## config.mk

```make
export PLATFORM = ihp-sg13g2
export DESIGN_NAME = pc_fetch_unit
export DESIGN_NICKNAME = d
export VERILOG_FILES = /design/src/rtl/pc_fetch_unit.sv
export SDC_FILE = /design/constraint.sdc
export NUM_CORES = 1
export LEC_CHECK = 0
export BUFFER_PORTS_ARGS = -buffer_cell sg13g2_buf_2
export CAP_MARGIN = 15
export CORE_MARGIN = 25
export CORE_UTILIZATION = 44
export DETAILED_ROUTE_END_ITERATION = 8
export PLACE_DENSITY = 0.78
export SYNTH_ARGS = -nofsm -noshare
export SYNTH_HDL_FRONTEND = slang
export SYNTH_SLANG_ARGS = --single-unit
```

## constraint.sdc

```tcl
create_clock -name clk -period 2.3 [get_ports clk]
set_clock_uncertainty 0.05 [all_clocks]
set_input_delay 0.345 -clock clk [delete_from_list [all_inputs] [get_ports clk]]
set_output_delay 0.345 -clock clk [all_outputs]
set_load 0.005 [all_outputs]
```

## src/rtl/pc_fetch_unit.sv

```systemverilog
// PC register and instruction-fetch sequencer: REQ -> WAIT -> VALID, sticky ERR.
// Optional accepted-instruction counter enabled by defining FETCH_COUNT_EN.
module pc_fetch_unit #(
  parameter logic [31:0] RESET_PC = 32'h0000_3000,
  parameter int unsigned IM_DEPTH = 1024,
  parameter int unsigned TIMEOUT  = 16
) (
  input  logic        clk,
  input  logic        reset,
  input  logic [31:0] npc_in,
  output logic [31:0] pc_out,
  output logic        imem_req,
  output logic [31:0] imem_addr,
  input  logic        imem_rvalid,
  input  logic [31:0] imem_rdata,
  output logic        instr_valid,
  output logic [31:0] instr_out,
  input  logic        instr_ready,
  output logic        fetch_err,
  output logic [1:0]  err_code,
  output logic [31:0] err_pc,
  output logic [31:0] fetch_count
);

  typedef enum logic [1:0] {S_REQ, S_WAIT, S_VALID, S_ERR} state_t;

  // 33-bit bounds so a top-of-memory region cannot wrap past 32'hFFFF_FFFC
  localparam logic [32:0] PC_LO   = {1'b0, RESET_PC};
  localparam logic [32:0] PC_HI   = {1'b0, RESET_PC} + (33'(IM_DEPTH) << 2) - 33'd4;
  localparam logic [7:0]  TO_LAST = 8'(TIMEOUT - 1);

  state_t      state;
  logic [31:0] pc;
  logic [31:0] instr_q;
  logic [1:0]  err_code_q;
  logic [31:0] err_pc_q;
  logic [7:0]  to_cnt;
  logic        npc_misaligned;
  logic        npc_out_of_range;

  always_comb begin
    npc_misaligned   = |npc_in[1:0];
    npc_out_of_range = ({1'b0, npc_in} < PC_LO) || ({1'b0, npc_in} > PC_HI);
  end

  always_ff @(posedge clk or posedge reset) begin
    if (reset) begin
      state      <= S_REQ;
      pc         <= RESET_PC;
      instr_q    <= '0;
      err_code_q <= '0;
      err_pc_q   <= '0;
      to_cnt     <= '0;
    end else begin
      unique case (state)
        S_REQ: begin
          to_cnt <= '0;
          state  <= S_WAIT;
        end
        S_WAIT: begin
          // a response on the last counted cycle wins over the timeout
          if (imem_rvalid) begin
            instr_q <= imem_rdata;
            state   <= S_VALID;
          end else if (to_cnt == TO_LAST) begin
            state      <= S_ERR;
            err_code_q <= 2'b10;
            err_pc_q   <= pc;
          end else begin
            to_cnt <= to_cnt + 8'd1;
          end
        end
        S_VALID: begin
          if (instr_ready) begin
            if (npc_misaligned) begin
              state      <= S_ERR;
              err_code_q <= 2'b01;
              err_pc_q   <= npc_in;
            end else if (npc_out_of_range) begin
              state      <= S_ERR;
              err_code_q <= 2'b11;
              err_pc_q   <= npc_in;
            end else begin
              pc    <= npc_in;
              state <= S_REQ;
            end
          end
        end
        S_ERR: begin
          state <= S_ERR;
        end
      endcase
    end
  end

  assign pc_out      = pc;
  assign imem_addr   = pc;
  assign imem_req    = (state == S_REQ);
  assign instr_valid = (state == S_VALID);
  assign instr_out   = instr_q;
  assign fetch_err   = (state == S_ERR);
  assign err_code    = err_code_q;
  assign err_pc      = err_pc_q;

`ifdef FETCH_COUNT_EN
  logic        accept_ok;
  logic [31:0] count_q;

  assign accept_ok = (state == S_VALID) && instr_ready && !npc_misaligned && !npc_out_of_range;

  always_ff @(posedge clk or posedge reset) begin
    if (reset)          count_q <= '0;
    else if (accept_ok) count_q <= count_q + 32'd1;
  end

  assign fetch_count = count_q;
`else
  assign fetch_count = '0;
`endif

endmodule

```

==> impl_metrics.py <==
metrics = {
    "cts": {
        "cts_tree": "built",
        "cts_hold_buf": 0,
        "worstSkewPairLatency_ns": 0.29,
        "root_buffer": "buf_8",
        "cts-buffers-inserted": 17,
        "cts_buffer_depth": 2,
        "post-cts-setup-buffers": 0,
        "h-tree-depth": 4,
        "cts_resized": 0,
        "clkTransAtPathRegs_ns": 0.03,
        "clock-sinks": 108,
    },
    "setup_path": {
        "r2r_setup_slack_ns": 0.69,
        "ff2ff_path_depth": 6,
        "worst-path-max-fanout": 8,
        "cp-start-kind": "primary input",
        "crit_type": "in2reg",
        "rr_startpoint": "state[0]$_DFFE_PP0P_",
        "crit_required_ns": 2.43,
        "crit_arrival_ns": 1.76,
        "endpoint_kind": "register",
        "worstReg2RegEnd": "imem_addr[3]$_DFFE_PP0P_",
    },
    "power_and_ir_drop": {
        "vdd_ir_drop_max_uv": 3410,
        "pwr-share-comb_pct": 6.7,
        "seqPwrFrac_pct": 59.2,
        "leakage_nw": 606.1,
        "p_total_mw": 4.621,
        "intPower_mw": 3.899,
        "switchingPower_mw": 0.7213,
        "cellPowerDensity_nw_per_um2": 401.3,
        "switching_share_pct": 15.61,
        "clock_power_share_pct": 34.2,
    },
    "sta": {
        "whs_ns": 0.1882,
        "finalMaxSlewViolations": 0,
        "finalCritPeriodShare_pct": 71.23,
        "max_freq_ghz": 0.6104,
        "tightest_slew_ns": 0.4844,
        "maxSlewHeadroom_pct": 80.68,
        "hold_viol": 0,
        "rsz0062_at_grt": "false",
        "setup_viol": 0,
        "drv_fanout": 1,
        "tns_ns": 0,
        "min_period_ns": 1.638,
    },
    "hold_path": {
        "hp-class": "in2reg",
        "worstHoldPathCells": 3,
        "worstHoldStart": "instr_ready",
        "worstHoldEndpoint": "state[0]$_DFFE_PP0P_",
    },
    "synthesis": {
        "synth_warnings": 1,
        "synth_most_common_cell": "dfrbpq_1",
        "synth_flop_cell": "dfrbpq_1",
        "yosysTopAreaCell": "dfrbpq_1",
        "synth.top_cells.by_area": "dfrbpq_1 59%, mux2_1 9.0%, buf_1 6.5%",
        "yosysTopAreaCellShare_pct": 58.54,
        "avgSynthCellArea_um2": 18.87,
        "synth-compound-area-share_pct": 7.145,
        "synth-xor-area-share_pct": 0,
        "synthSimpleGateAreaFrac_pct": 16.44,
        "synthTopCellsByCount": "108 x dfrbpq_1, 81 x buf_1, 62 x nor2_1",
        "synth_mux_area_share_pct": 9.035,
        "synth_seq_cells": 108,
        "syn-cell-area_um2": 9038,
        "ys_types": 27,
        "synthCells": 479,
        "synth_seq_area_share_pct": 58.54,
        "synth_comb_area_leader": "simple AND/OR/NAND/NOR gates",
    },
    "outcome": {
        "failed_checks": "max-fanout violations",
        "status": "finished, violations left",
    },
    "floorplanning": {
        "die_h_um": 193.3,
        "die_w_um": 193.3,
        "num_rows": 37,
        "io_pins": 233,
        "taps": 0,
        "initial_core_util_pct": 45.33,
        "coreArea_um2": 19940,
        "die-area_um2": 37370,
    },
    "placed_design": {
        "hpwl_um": 19020,
        "gp_congestion": 0.6186,
        "dp_cells": 673,
        "dpl_cell_area_um2": 10740,
        "io_buffers": 200,
    },
    "detailed_routing": {
        "vias": 3979,
        "avgViaCountPerCell": 5.733,
        "wl_per_cell_um": 32.81,
        "antenna_left": 0,
        "drt_iter0_markers": 200,
        "drt-total-wl_um": 22770,
        "drc": 0,
        "first_pass_iters": 5,
    },
    "global_routing": {
        "globalRouteOverflowTotal": 0,
        "grt_antenna_before_repair": 0,
        "grt_max_degree": 17,
        "grt_use_total_pct": 7.980,
        "grt_pass1_vias": 4287,
        "grt_pass1_wl_um": 32390,
    },
    "layout": {
        "nNetsFinal": 760,
        "n_antenna_cell": 0,
        "final_cells": 694,
        "finish.instance_area_um2": 11520,
        "seq_area_um2": 5291,
        "area_growth_pct": 27.42,
        "fillers": 1055,
        "drive_gt1_share_pct": 32.85,
        "multi_input_area_um2": 2948,
    },
    "flow_run": {
        "cap_violations": 0,
    },
}
## kinds of logic after synthesis
group                  count (synthesis)
AO/OA/AOI/OAI                         57
AND/OR/NAND/NOR                      167
other                                  1
flip-flops                           108
multiplexers                          45
buffers and inverters                101
## flip-flops by register name, summed over array words and instances (netlist names)
register,flops
err_pc,32
imem_addr,32
instr_out,32
to_cnt,8
err_code,2
state,2
## final cells by class
type / count / area share [%]
Clock buffer: 17 / 6.507
Clock inverter: 4 / 0.1891
Inverter: 13 / 0.6775
Sequential cell: 108 / 45.94
Tie cell: 32 / 2.017
Timing Repair Buffer: 251 / 19.06
Multi-Input combinational cell: 269 / 25.60
## layout by cell type, fill, tap and decap left out
cell,n
a21o_1,33
a21oi_1,11
a22oi_1,5
and2_1,4
and4_1,2
buf_1,48
buf_16,16
buf_2,202
buf_4,1
buf_8,1
dfrbpq_1,108
inv_1,15
inv_2,1
inv_4,1
mux2_1,45
nand2_1,26
nand2b_1,2
nand3_1,5
nand4_1,2
nor2_1,62
nor2b_1,22
nor3_1,18
nor4_1,14
nor4_2,6
o21ai_1,8
or2_1,1
or3_1,1
or4_1,2
tielo,32
## stage by stage
step	worst slack [ns]	utilization [%]
2_1_floorplan	0.7515	-
3_3_place_gp	0.4847	53.89
3_5_place_dp	0.4069	53.89
4_1_cts	0.6989	57.76
5_1_grt	0.5693	57.76
6_report	0.6618	57.76
## metal layers
| metal | share of wire (%) | routed length (um) | GRT usage [%] | vias up |
|---|---|---|---|---|
| Metal1 | - | - | - | 2040 |
| Metal3 | 50 | 11450 | 14.08 | 89 |
| Metal4 | 2.6 | 589 | 0.2901 | 0 |
| Metal2 | 47 | 10730 | 17.93 | 1850 |
| Metal5 | 0 | 0 | 0 | - |
## critical path, stage by stage
cell	delay [ns]
buf_2	0.07
nor4_1	0.25
and4_1	0.21
nand3_1	0.15
o21ai_1	0.20
buf_1	0.20
buf_1	0.19
a21o_1	0.14
## power groups by stage
stage,logic [mW],registers [mW],clock network [mW]
floorplan,0.110,2.75,0
global placement,0.305,2.75,0
CTS,0.311,2.74,1.61
finish,0.308,2.73,1.58
global route,0.339,2.75,1.67
detailed placement,0.310,2.76,0
## worst max path at each step
| stage | from | endpoint | slack, ns | cells after the start |
|---|---|---|---|---|
| floorplan | reset | err_code[0]$_DFFE_PP0P_ | 0.75 | 1 |
| global placement | npc_in[23] | err_pc[5]$_DFFE_PP0P_ | 0.48 | 8 |
| detailed placement | npc_in[0] | err_pc[6]$_DFFE_PP0P_ | 0.41 | 8 |
| CTS | state[0]$_DFFE_PP0P_ | imem_addr[10]$_DFFE_PP0P_ | 0.70 | 6 |
| global route | npc_in[23] | err_pc[6]$_DFFE_PP0P_ | 0.57 | 8 |
| finish | npc_in[0] | err_pc[30]$_DFFE_PP0P_ | 0.66 | 8 |
(Power assumes the default switching activity.)
